**src/rtl/spi_mem_pkg.sv**
```systemverilog
// Shared constants and state encoding for the
// SPI memory responder.
package spi_mem_pkg;

    localparam logic [7:0] CMD_READ  = 8'h03;
    localparam logic [7:0] CMD_WRITE = 8'h02;

    localparam int ADDR_PHASE_BITS = 24;

    typedef enum logic [2:0] {
        ST_IDLE,
        ST_CMD,
        ST_ADDR,
        ST_READ,
        ST_WRITE,
        ST_IGNORE
    } state_t;

endpackage

```
**src/rtl/spi_sync_edge.sv**
```systemverilog
// Two-flop synchronisers for the SPI pins plus
// sclk edge detection in the clk domain.
module spi_sync_edge (
    input  logic clk,
    input  logic sclk,
    input  logic mosi,
    input  logic cs_n,
    output logic mosi_s,
    output logic cs_n_s,
    output logic rise_evt,
    output logic fall_evt
);

    logic [2:0] r_sclk;
    logic [1:0] r_mosi;
    logic [1:0] r_cs_n;

    // Free-running so cs_n is already settled when rst drops.
    always_ff @(posedge clk) begin
        r_sclk <= {r_sclk[1:0], sclk};
        r_mosi <= {r_mosi[0], mosi};
        r_cs_n <= {r_cs_n[0], cs_n};
    end

    assign mosi_s   = r_mosi[1];
    assign cs_n_s   = r_cs_n[1];
    assign rise_evt = r_sclk[1] & ~r_sclk[2];
    assign fall_evt = ~r_sclk[1] & r_sclk[2];

endmodule

```
**src/rtl/spi_mem_responder.sv**
```systemverilog
// SPI mode-0 responder emulating a small PSRAM
// with READ/WRITE commands and a host side port.
module spi_mem_responder #(
    parameter int MEM_BYTES = 16,
    parameter int ADDR_BITS = 4
) (
    input  logic                 clk,
    input  logic                 rst,
    input  logic                 sclk,
    input  logic                 mosi,
    input  logic                 cs_n,
    output logic                 miso,
    input  logic [ADDR_BITS-1:0] host_addr,
    output logic [7:0]           host_rdata,
    output logic                 busy,
    output logic                 wr_strobe
);
    import spi_mem_pkg::*;

    localparam logic [4:0] ADDR_LAST =
        5'(ADDR_PHASE_BITS - 1);

    logic w_mosi_s;
    logic w_cs_n_s;
    logic w_rise;
    logic w_fall;

    state_t               r_state;
    logic [2:0]           r_bit_cnt;
    logic [4:0]           r_addr_cnt;
    logic                 r_is_read;
    logic                 r_first;
    logic                 r_armed;
    logic                 r_miso;
    logic                 r_busy;
    logic                 r_wr_strobe;
    logic [7:0]           r_shreg;
    logic [ADDR_BITS-1:0] r_ptr;
    logic [7:0]           r_mem [MEM_BYTES];

    logic [7:0]           w_byte_in;
    logic [ADDR_BITS-1:0] w_ptr_in;

    spi_sync_edge u_sync (
        .clk      (clk),
        .sclk     (sclk),
        .mosi     (mosi),
        .cs_n     (cs_n),
        .mosi_s   (w_mosi_s),
        .cs_n_s   (w_cs_n_s),
        .rise_evt (w_rise),
        .fall_evt (w_fall)
    );

    assign w_byte_in = {r_shreg[6:0], w_mosi_s};
    assign w_ptr_in  = {r_ptr[ADDR_BITS-2:0], w_mosi_s};

    // Protocol FSM, shifters and byte array.
    // r_armed blocks a frame that was already
    // running when rst was released.
    always_ff @(posedge clk) begin
        if (rst) begin
            r_state     <= ST_IDLE;
            r_bit_cnt   <= '0;
            r_addr_cnt  <= '0;
            r_is_read   <= 1'b0;
            r_first     <= 1'b0;
            r_armed     <= 1'b0;
            r_miso      <= 1'b0;
            r_busy      <= 1'b0;
            r_wr_strobe <= 1'b0;
            r_shreg     <= '0;
            r_ptr       <= '0;
            for (int i = 0; i < MEM_BYTES; i++) begin
                r_mem[i] <= '0;
            end
        end else begin
            r_wr_strobe <= 1'b0;
            r_busy      <= ~w_cs_n_s;
            if (w_cs_n_s) begin
                r_state   <= ST_IDLE;
                r_miso    <= 1'b0;
                r_bit_cnt <= '0;
                r_armed   <= 1'b1;
            end else begin
                case (r_state)
                    ST_IDLE: begin
                        r_miso     <= 1'b0;
                        r_bit_cnt  <= '0;
                        r_addr_cnt <= '0;
                        if (r_armed) begin
                            r_state <= ST_CMD;
                        end
                    end
                    ST_CMD: begin
                        if (w_rise) begin
                            r_shreg   <= w_byte_in;
                            r_bit_cnt <= r_bit_cnt + 3'd1;
                            if (r_bit_cnt == 3'd7) begin
                                if (w_byte_in == CMD_READ) begin
                                    r_is_read <= 1'b1;
                                    r_state   <= ST_ADDR;
                                end else if (w_byte_in == CMD_WRITE) begin
                                    r_is_read <= 1'b0;
                                    r_state   <= ST_ADDR;
                                end else begin
                                    r_state <= ST_IGNORE;
                                end
                            end
                        end
                    end
                    ST_ADDR: begin
                        if (w_rise) begin
                            r_ptr      <= w_ptr_in;
                            r_addr_cnt <= r_addr_cnt + 5'd1;
                            if (r_addr_cnt == ADDR_LAST) begin
                                r_addr_cnt <= '0;
                                r_bit_cnt  <= '0;
                                if (r_is_read) begin
                                    r_shreg <= r_mem[w_ptr_in];
                                    r_miso  <= r_mem[w_ptr_in][7];
                                    r_ptr   <= w_ptr_in + 1'b1;
                                    r_first <= 1'b1;
                                    r_state <= ST_READ;
                                end else begin
                                    r_state <= ST_WRITE;
                                end
                            end
                        end
                    end
                    ST_READ: begin
                        // Bit 7 went out early; skip the
                        // fall of the last address bit.
                        if (w_fall) begin
                            if (r_first) begin
                                r_first <= 1'b0;
                            end else if (r_bit_cnt == 3'd7) begin
                                r_shreg   <= r_mem[r_ptr];
                                r_miso    <= r_mem[r_ptr][7];
                                r_ptr     <= r_ptr + 1'b1;
                                r_bit_cnt <= '0;
                            end else begin
                                r_shreg   <= {r_shreg[6:0], 1'b0};
                                r_miso    <= r_shreg[6];
                                r_bit_cnt <= r_bit_cnt + 3'd1;
                            end
                        end
                    end
                    ST_WRITE: begin
                        if (w_rise) begin
                            r_shreg   <= w_byte_in;
                            r_bit_cnt <= r_bit_cnt + 3'd1;
                            if (r_bit_cnt == 3'd7) begin
                                r_mem[r_ptr] <= w_byte_in;
                                r_wr_strobe  <= 1'b1;
                                r_ptr        <= r_ptr + 1'b1;
                            end
                        end
                    end
                    ST_IGNORE: begin
                        r_miso <= 1'b0;
                    end
                    default: begin
                        r_state <= ST_IDLE;
                    end
                endcase
            end
        end
    end

    assign miso       = r_miso;
    assign busy       = r_busy;
    assign wr_strobe  = r_wr_strobe;
    assign host_rdata = r_mem[host_addr];

endmodule

```
**config.mk**
```make
export PLATFORM = asap7
export DESIGN_NAME = spi_mem_responder
export DESIGN_NICKNAME = d
export VERILOG_FILES = /design/src/rtl/spi_mem_pkg.sv /design/src/rtl/spi_sync_edge.sv /design/src/rtl/spi_mem_responder.sv
export SDC_FILE = /design/constraint.sdc
export NUM_CORES = 1
export LEC_CHECK = 0
export BUFFER_PORTS_ARGS = -buffer_cell BUFx3_ASAP7_75t_R
export CAP_MARGIN = 20
export CORE_UTILIZATION = 60
export CORNER = TC
export CTS_BUF_LIST = BUFx4_ASAP7_75t_R BUFx8_ASAP7_75t_R
export CTS_CLUSTER_DIAMETER = 50
export DETAILED_ROUTE_END_ITERATION = 16
export PLACE_DENSITY = 0.86
export SYNTH_ARGS = -nofsm -noshare
export SYNTH_HDL_FRONTEND = slang
export SYNTH_SLANG_ARGS = --single-unit
```
**constraint.sdc**
```tcl
# times in ps, capacitances in fF
create_clock -name clk -period 618 [get_ports clk]
set_clock_uncertainty 10 [all_clocks]
set_input_delay 92.7 -clock clk [delete_from_list [all_inputs] [get_ports clk]]
set_output_delay 92.7 -clock clk [all_outputs]
set_load 5 [all_outputs]
```
* Word level (Yosys, flattened, before mapping)
Memories as Yosys holds them, arrays and structs flattened. A register that Yosys moved wholly into a read port is not among the register bits.
Cells that the tools add are included.
** Word-level totals
- Register bits after elaboration :: 35
- Bits in latches :: 0
- Memory bits (writable) :: 128
- Memory bits (read-only) :: 0
- Input bits :: 9
- Output and inout port bits :: 11
- Word-level logic and storage cells :: 127
- Memories :: 1
** Cells by class
- Add/subtract/negate cells :: 4
- $mul :: 0
- Divide/modulo/power cells :: 0
- $lt $le $gt $ge :: 0
- Eq/ne operators :: 19
- Shift operators :: 0
- Muxes and demuxes :: 62
- Bitwise gates (word level) :: 6
- Reductions and logical operators :: 21
** Memory list
- r_mem :: words 16, width 8, rd ports 3, clocked after memory_dff 1, wr ports 16, line spi_mem_responder.sv:39 : logic [7:0] r_mem [MEM_BYTES];
** Operator list (number)
- 7-bit two-way mux :: 7
- 3-bit two-way mux :: 14
- 4-bit two-way mux :: 10
- 6-bit AND reduction :: 5
- 3-bit case mux with 4 select lines :: 2
- 1-bit two-way mux :: 21
- 7-bit case mux with 3 select lines :: 1
- 8-bit by 2-bit == test with 1-bit output, second input constant :: 2
- 4-bit case mux with 3 select lines :: 1
- 5-bit two-way mux :: 2
- 2-bit by 1-bit inequality test with 1-bit output, second input constant :: 5
- 2-bit inequality test, second input constant :: 5
- 5-bit case mux with 2 select lines :: 1
- 3-bit == test, second input constant :: 3
- 3-bit nonzero test :: 3
- 4-bit by 1-bit adder with 4-bit output, second input constant :: 2
- 8-bit two-way mux :: 1
- 8-bit AND reduction :: 1
- 8-bit OR reduction :: 1
- 3-bit by 2-bit == test with 1-bit output, second input constant :: 2
- 2-bit nonzero test :: 3
- 2-bit OR reduction :: 3
- 5-bit by 1-bit adder with 5-bit output, second input constant :: 1
- 5-bit == test, second input constant :: 1
- 11 further kinds :: 15

* Depth between registers and ports, before layout
Gate-level depths: netlist (run 1).
- Word-level depth :: 9
- Gate-level depth with buffers :: 9
- Mapped depth without buffers :: 7

* Hierarchy
A second synthesis (run 1) with hierarchy kept.
** Unflattened totals
- Cell total of the unflattened synthesis :: 1388
- Area total of the unflattened synthesis :: 163.792 um^2
** By module, submodules not included
- spi_mem_responder :: instances 1, cells an instance 1373, area an instance 161.211 um^2, seq. area each 46.656 um^2
- spi_sync_edge :: instances 1, cells an instance 15, area an instance 2.581 um^2, seq. area each 2.041 um^2

* Least setup slack after synthesis (run 1)
OpenSTA, ideal clock, no wires.
- Path kind :: input to output
- Start :: input port host_addr[0]
- End :: output port host_rdata[3]
- Arrival :: 317.6 ps
- Data required time :: 515.3 ps
- Slack :: 197.7 ps
- Stages :: 8
- Buffers on the path :: 3
- Cells stage by stage :: BUFx2 > BUFx2 > BUFx2 > NAND2x1 > OA211x2 > OR3x1 > AND3x1 > AO21x1
** Between the ends
- Word-level cells in the longest chain between the ends :: 1
** RTL lines
- start: declaration :: line spi_mem_responder.sv:13 : input logic [ADDR_BITS-1:0] host_addr,
- memory 16 x 8 bit
- end: declaration :: line spi_mem_responder.sv:14 : output logic [7:0] host_rdata,
Every way passes these cells.

* Worst setup path in the final report (run 1)
- Start :: input port host_addr[1]
- End :: output port host_rdata[2]
The elaborated chain is that of the path after synthesis.

==> results.ini, run 1 <==
[place]
dp_slack_ps=160
post-place-cells=1417
port_buffers=19
globalplace.congestion=0.701
placed_area_sq_um=161
hpwl_microns=3030

[synthesis]
ys_ff_latch=167
synthFlopType=DFFHQNx1
ys_types=37
synth_area_sq_um=164
yosys_warnings=1
syn_inst=1385
syn_nets=1394
synthArstFlopShare_pct=0
synth_seq_area_share_pct=29.7
syn_area_per_cell_sq_um=0.118

[critical_path]
crit_path_start=host_addr[1]
crit_chain=BUFx3, INVx1, OA211x2, OR3x1, OA211x2, AO21x1, BUFx3
crit_path_end_kind=output port
crit_fanout=30
reg2reg_depth=7
critical_path_class=primary input to output port
start_kind=primary input
crit_required_ps=515
crit_arrival_ps=365
cp_slowest_cell=OA211x2
r2r-start=r_ptr[0]$_SDFFE_PP0P_
cp_slowest_stage_delay_ps=79

[finish]
final_common_cell=OR3x1
layout_common_cells=OR3x1 (173), DFFHQNx1 (165), OAI21x1 (143)
final_util_pct=62.9
fin_cells=1453
fin_area_sq_um=168
layout-drive-gt1-share_pct=26.4
final_net_count=1329
diodes=0
area_growth_pct=2.40

[sta]
rsz0062_at_grt=false
setup_viol=0
slew_headroom_pct=22.3
drv_slew=0
fin_crit_sh_pct=75.7
fin_ws_ps=150
tightest_slew_ps=249
fmax_ghz=2.14
final.setup.tns_ps=0
min_period_ps=468
hold_violations=0

[grt]
grt_pass1_wl_microns=6540
first_global_vias=11600
grt_overflow=0
grt_max_degree=142
grtUsageTotal_pct=15.3

[detailed_routing]
drc=0
num_vias=13700
wl_microns=4470
drt_iter0_markers=602
ant_nets=0
wire_per_inst_microns=3.07
drt_pre_antenna_iters=4
vias_per_cell=9.42

[clock_tree]
postCtsHoldBufs=3
root_buffer=BUFx4
cts_tree=done
cts_setup_buffers=0
cts_resized=0
insertion_delay_ps=84
cts_made_buffers=17
clock_path_buffers=2
path_clk_slew_ps=21
htree_num_levels=4
clock_sinks=167

[worst_hold_path]
hold_depth=2
hold_start=rst
hp-class=primary input to register

[floorplanning]
num_rows=60
die_h_microns=18.5
dieArea_sq_um=343
ioPinCount=20
initial_core_util_pct=61.4
die_x_microns=18.5
coreArea_sq_um=267

[power_and_ir_drop]
cellLeakagePower_nw=161
ir_worst_vdd_uv=2550
p_per_area_nw_per_um2=4160

[run_status]
status=finished clean

[flow_run]
cap_violations=0

metal layers:
layer  up-vias  wire, microns  track usage (%)
M1        4795              -                -
M2        7155           1350             33.9
M4         195            781             6.07
M3        1527           2120             30.4
M5          16            196             4.35
M7           -              3            0.182
M6           2             16                0
worst max-delay path, delay by kind of cell:
family                 cells  cell delay [ps]
buffers and inverters      3               99
and+or+nand+nor            1               29
AOI/OAI and AO/OA          3              141
cell families (layout without fill, tap and decap cells):
logic type / after synthesis / after routing / share of synthesized area, %
DFF: 167 / 167 / 29.7
and+or+nand+nor: 477 / 477 / 26.1
AOI/OAI and AO/OA: 501 / 501 / 34.8
xor gates and xnor gates: 3 / 3 / 0.294
buffers and inverters: 237 / 185 / 9.05
synth_stat cells, drive strengths merged, types with 9 or more instances:
library cell / instances / area, sq um
OR2: 21 / 1.84
NAND2: 127 / 11.1
AND2: 65 / 5.74
OR3: 174 / 15.2
BUF: 129 / 10.1
OAI21: 143 / 16.7
AND4: 9 / 0.919
OA21: 43 / 4.39
AOI211: 13 / 2.27
OA211: 123 / 14.3
NOR2: 30 / 2.68
INV: 108 / 4.77
DFFHQN: 167 / 48.7
AND3: 35 / 3.19
AO21: 116 / 10.1
AOI21: 9 / 1.05
AO221: 27 / 3.94
final timing paths:
| kind | endpoint | slack [ps] |
|---|---|---|
| worst min register to register | u_sync.r_mosi[1]$_DFF_P_ | 30 |
| worst max register to register | r_shreg[6]$_SDFFE_PP0P_ | 160 |
| worst max-delay path | host_rdata[2] | 150 |
| worst min-delay path | r_armed$_SDFFE_PP0P_ | 13 |
flip-flops by register name, indices dropped and copies added (netlist names), named ones only:
signal         count
r_mem            128
r_shreg            7
r_addr_cnt         5
r_ptr              4
r_bit_cnt          3
r_state            3
u_sync.r_sclk      3
u_sync.r_cs_n      2
u_sync.r_mosi      2
busy               1
miso               1
r_armed            1
r_first            1
r_is_read          1
wr_strobe          1
power breakdown:
| group | switching (mW) | internal, mW |
|---|---|---|
| clock | 0.145 | 0.112 |
| sequential | 0.00478 | 0.322 |
| combinational | 0.0687 | 0.0461 |
| total | 0.219 | 0.480 |
per-stage QoR:
step / total power [mW] / hold slack [ps]
global route: 0.709 / 7.69
detailed placement: 0.451 / 28.2
floorplan: 0.438 / 32.4
CTS: 0.693 / 10.9
global placement: 0.450 / 28.6
finish: 0.698 / 13.1
layout make-up:
type                            instances  area, sq um
Timing Repair Buffer                   45         4.36
Inverter                              108         4.77
Multi-Input combinational cell        981          100
Tap cell                              120         3.50
Clock buffer                           18         3.08
Fill cell                            1314         99.0
Clock inverter                         14         3.03
Sequential cell                       167         48.7
Power figures use the tool's default switching activity.
==> inputs of run 2 (changes only) <==
--- a/config.mk
+++ b/config.mk
@@ -7,12 +7,12 @@
 export LEC_CHECK = 0
 export BUFFER_PORTS_ARGS = -buffer_cell BUFx3_ASAP7_75t_R
 export CAP_MARGIN = 20
-export CORE_UTILIZATION = 60
+export CORE_UTILIZATION = 59
 export CORNER = TC
 export CTS_BUF_LIST = BUFx4_ASAP7_75t_R BUFx8_ASAP7_75t_R
 export CTS_CLUSTER_DIAMETER = 50
 export DETAILED_ROUTE_END_ITERATION = 16
-export PLACE_DENSITY = 0.86
+export PLACE_DENSITY = 0.88
 export SYNTH_ARGS = -nofsm -noshare
 export SYNTH_HDL_FRONTEND = slang
 export SYNTH_SLANG_ARGS = --single-unit
==> constraint.sdc (replaced) <==
# times in ps, capacitances in fF
create_clock -name clk -period 420 [get_ports clk]
set_clock_uncertainty 10 [all_clocks]
set_input_delay 63 -clock clk [delete_from_list [all_inputs] [get_ports clk]]
set_output_delay 63 -clock clk [all_outputs]
set_load 5 [all_outputs]
==> run 2 against run 1 <==
  * Final cell count up 1.4%
  * Critical path depth unchanged
  * Largest cell class unchanged
  * First-iteration DRC count down 13%
  * Non-clock buffer count up 18
  * Final area up 0.75%
  * Critical endpoint is now host_rdata[1]
  * Die area up 1.5%
  * Register-to-register slack worse by 130 ps
==> results.ini, run 2 (synthesis results as in run 1) <==
[power_and_ir_drop]
cellLeakagePower_nw=165
ir_worst_vdd_uv=2530
p_per_area_nw_per_um2=6030

[finish]
final_net_count=1347
layout_common_cells=OR3x1 (173), DFFHQNx1 (165), OAI21x1 (143)
largest_reg_flops=128
fin_cells=1473
final_common_cell=OR3x1
diodes=0
top_register=r_mem
layout-drive-gt1-share_pct=27.4
area_growth_pct=3.17
final_util_pct=61.7
reg_top3=r_mem x128, r_shreg x7, r_addr_cnt x5

[clock_tree]
insertion_delay_ps=85
clock_path_buffers=2
root_buffer=BUFx4
htree_num_levels=4
postCtsHoldBufs=7
cts_made_buffers=17
clock_sinks=167
cts_setup_buffers=0
path_clk_slew_ps=20
cts_tree=done
cts_resized=0

[run_status]
status=finished clean

[place]
globalplace.congestion=0.661
port_buffers=19
hpwl_microns=3030
post-place-cells=1432

[floorplanning]
dieArea_sq_um=348
die_x_microns=18.7
initial_core_util_pct=59.8
coreArea_sq_um=274
die_h_microns=18.7
ioPinCount=20
num_rows=61

[sta]
hold_slack_ps=4.60
drv_slew=0
hold_violations=0
tightest_slew_ps=153
fin_crit_sh_pct=95.5
min_period_ps=401
setup_viol=0
slew_headroom_pct=52.1
rsz0062_at_grt=false
final.setup.tns_ps=0
fmax_ghz=2.49

[detailed_routing]
drc=0
drt_pre_antenna_iters=5
wire_per_inst_microns=3.04
num_vias=13900
vias_per_cell=9.45
wl_microns=4490
ant_nets=0
drt_iter0_markers=521

[grt]
grt_max_degree=144
grt_pass1_wl_microns=6630
first_global_vias=11800
grtUsageTotal_pct=15.2
grt_overflow=0

[critical_path]
start_kind=primary input
critical_path_class=primary input to output port
crit_arrival_ps=328
crit_path_start=host_addr[0]
crit_fanout=77
crit_required_ps=347
crit_path_end_kind=output port

[worst_hold_path]
hp-class=primary input to register
hold_start=sclk

[flow_run]
cap_violations=0

run 2: changes by cell type in the layout (fill, tap and decap cells not counted), moves of 2 or more:
cell,before,now
BUFx2,3,8
BUFx3,39,45
BUFx6f,2,8
INVx5,1,4
INVx6,3,1
run 2: worst max-delay path, stage by stage:
cell and delay [ps]:
BUFx3 18, BUFx10 30, OA211x2 77, OR3x1 30
OA21x2 21, AO21x1 22, BUFx3 24
run 2: through the flow:
stage	area, sq um	total power [mW]	setup slack (ps)
after CTS	169	1.01	26.4
after global routing	169	1.04	16.3
final	169	1.02	18.8
after global placement	163	0.665	47.3
after floorplan	164	0.645	59.1
after detailed placement	163	0.666	46.7
run 2: worst paths after layout:
kind,slack [ps],cells after the start,end
max,19,7,host_rdata[1]
min,5,3,u_sync.r_sclk[0]$_DFF_P_
max reg2reg,32,7,r_shreg[0]$_SDFFE_PP0P_
min reg2reg,28,1,u_sync.r_sclk[1]$_DFF_P_
run 2: cell type report:
| type | instances | area, sq um |
|---|---|---|
| flip-flops and latches | 167 | 48.7 |
| clock buffers | 18 | 3.08 |
| inverters | 108 | 4.77 |
| clock inverters | 14 | 2.26 |
| fillers | 1321 | 105 |
| well taps | 122 | 3.56 |
| multi-input cells | 981 | 100 |
| repair buffers | 63 | 6.33 |
run 2: where the power goes:
part / switching (mW) / internal (mW) / total (mW) / leakage [nW]
clock: 0.203 / 0.160 / 0.364 / 5.91
combinational: 0.104 / 0.0704 / 0.175 / 122
sequential: 0.00655 / 0.474 / 0.481 / 36.7
total: 0.314 / 0.705 / 1.02 / 165
run 2: routing by layer:
metal | track usage, % | up-vias | routed length, microns
M7 | 0 | - | 0
M3 | 29.8 | 1732 | 2110
M1 | - | 4831 | -
M4 | 5.80 | 192 | 880
M5 | 3.90 | 10 | 160
M6 | 0 | 0 | 12
M2 | 35.3 | 7154 | 1320
==> inputs of run 3 (changes only) <==
--- a/config.mk
+++ b/config.mk
@@ -7,12 +7,12 @@
 export LEC_CHECK = 0
 export BUFFER_PORTS_ARGS = -buffer_cell BUFx3_ASAP7_75t_R
 export CAP_MARGIN = 20
-export CORE_UTILIZATION = 59
+export CORE_UTILIZATION = 50
 export CORNER = TC
 export CTS_BUF_LIST = BUFx4_ASAP7_75t_R BUFx8_ASAP7_75t_R
 export CTS_CLUSTER_DIAMETER = 50
 export DETAILED_ROUTE_END_ITERATION = 16
-export PLACE_DENSITY = 0.88
+export PLACE_DENSITY = 0.78
 export SYNTH_ARGS = -nofsm -noshare
 export SYNTH_HDL_FRONTEND = slang
 export SYNTH_SLANG_ARGS = --single-unit
==> run 3 against run 2 <==
  * Critical endpoint is now host_rdata[5]
  * Final cell count up 0.54%
  * Clock-buffer cell count up 1
  * Sequential cell count unchanged
  * Final area down 0.83%
  * Via count down 2.6%
  * Sequential power about the same
  * Die area up 16%
  * Non-clock buffer count up 2
==> results.ini, run 3 (synthesis results as in run 1) <==
[sta]
drv_slew=0
hold_slack_ps=3.76
setup_viol=0
final.setup.tns_ps=0
slew_headroom_pct=17.2
rsz0062_at_grt=false
hold_violations=0
fin_ws_ps=16.1
fmax_ghz=2.48
fin_crit_sh_pct=96.2
tightest_slew_ps=265
min_period_ps=404

[finish]
top_register=r_mem
largest_reg_flops=128
layout-drive-gt1-share_pct=27.3
diodes=0
area_growth_pct=2.31
final_net_count=1349
final_common_cell=OR3x1
layout_common_cells=OR3x1 (173), DFFHQNx1 (165), OAI21x1 (143)
reg_top3=r_mem x128, r_shreg x7, r_addr_cnt x5

[grt]
top_usage_layer=M2
grt_overflow=0
first_global_vias=11800
grt_pass1_wl_microns=6730
m3_usage_pct=27.6
use_m4_pct=4.80
grt_max_degree=144
grtUsageTotal_pct=13.5
gr-usage-m2_pct=29.7

[critical_path]
start_kind=primary input
crit_path_end_kind=output port
crit_fanout=30
r2r-start=r_ptr[0]$_SDFFE_PP0P_
crit_arrival_ps=331
r2r_slack_ps=31
crit_required_ps=347
critical_path_class=primary input to output port
reg2reg_depth=8
regToRegEndpoint=r_shreg[0]$_SDFFE_PP0P_

[clock_tree]
cts_made_buffers=17
cts_tree=done
path_clk_slew_ps=19
cts_setup_buffers=0
root_buffer=BUFx4
clock_path_buffers=2
clock_sinks=167
htree_num_levels=4
insertion_delay_ps=83
postCtsHoldBufs=7
cts_resized=0

[power_and_ir_drop]
switching_power_mw=0.283
combinationalPowerShare_pct=17.5
ir_worst_vdd_uv=2350
p_int_mw=0.698
clkPwrFrac_pct=33.3
p_per_area_nw_per_um2=5850
swShare_pct=28.8
cellLeakagePower_nw=164
p_seq_share_pct=49.2

[run_status]
status=finished clean

[floorplanning]
ioPinCount=20
num_rows=66
initial_core_util_pct=51.0
die_x_microns=20.1
die_h_microns=20.1
coreArea_sq_um=321
dieArea_sq_um=404

[detailed_routing]
num_vias=13600
ant_nets=0
drt_iter0_markers=579
wire_per_inst_microns=3.12
vias_per_cell=9.15
wl_microns=4620
drc=0
drt_pre_antenna_iters=4

[worst_hold_path]
hp-class=primary input to register
holdPathEnd=u_sync.r_sclk[0]$_DFF_P_
hold_start=sclk
hold_depth=3

[place]
globalplace.congestion=0.671
dp_slack_ps=29.5
port_buffers=19
hpwl_microns=3260

[flow_run]
cap_violations=0

## run 3: cell count changes in the layout (fill, tap and decap cells not counted), moves of 2 or more
| cell | delta |
|---|---|
| BUFx3 | +5 |
| INVx3 | +4 |
| CKINVDCx6p67 | -2 |
| CKINVDCx5p33 | -2 |
| INVx5 | -2 |
| INVx4 | -3 |
## run 3: final cells by class
cell class,instances,area (sq um)
clock inverter,9,0.685
inverter,108,4.77
sequential,167,48.7
tap,132,3.85
timing repair buffer,65,6.11
clock buffer,19,3.18
fill,1647,154
multi-input combinational,981,100
## run 3: power groups by stage
stage               sequential (mW)  clock, mW  combinational [mW]
detailed placement            0.500          0               0.166
global placement              0.500          0               0.166
finish                        0.482      0.327               0.171
global route                  0.482      0.339               0.175
CTS                           0.483      0.326               0.168
floorplan                     0.496          0               0.148
## run 3: critical path: stages
cell,delay [ps]
BUFx3,33
INVx1,15
BUFx3,38
OA211x2,53
OR3x1,29
OA211x2,36
AO21x1,26
BUFx3,26
## run 3: worst max path at each step
| stage | end | start | depth (start not counted) | slack (ps) |
|---|---|---|---|---|
| after global routing | host_rdata[5] | r_mem[9][5]$_SDFFCE_PN0P_ | 6 | 11 |
| after detailed placement | host_rdata[7] | host_addr[1] | 8 | 30 |
| after floorplan | host_rdata[3] | host_addr[0] | 8 | 59 |
| after global placement | host_rdata[5] | host_addr[1] | 8 | 28 |
| after CTS | host_rdata[0] | r_mem[10][0]$_SDFFCE_PN0P_ | 6 | 22 |
| final | host_rdata[5] | host_addr[1] | 8 | 16 |
## run 3: stage by stage
| stage | power (mW) | cell area, sq um | utilization [%] | std cells |
|---|---|---|---|---|
| CTS | 0.977 | 168 | 52.2 | 1481 |
| detailed placement | 0.667 | 163 | 50.8 | 1446 |
| finish | 0.981 | 168 | 52.2 | 1481 |
| global route | 0.997 | 168 | 52.2 | 1481 |
| floorplan | 0.645 | 164 | - | 1385 |
| global placement | 0.666 | 163 | 50.8 | 1446 |
## run 3: per-layer routing
layer  share of wire, %  wire length [microns]
M2                   32                   1480
M3                   48                   2240
M4                   16                    744
M5                  3.3                    152
M6                0.087                      4
M7                    0                      0
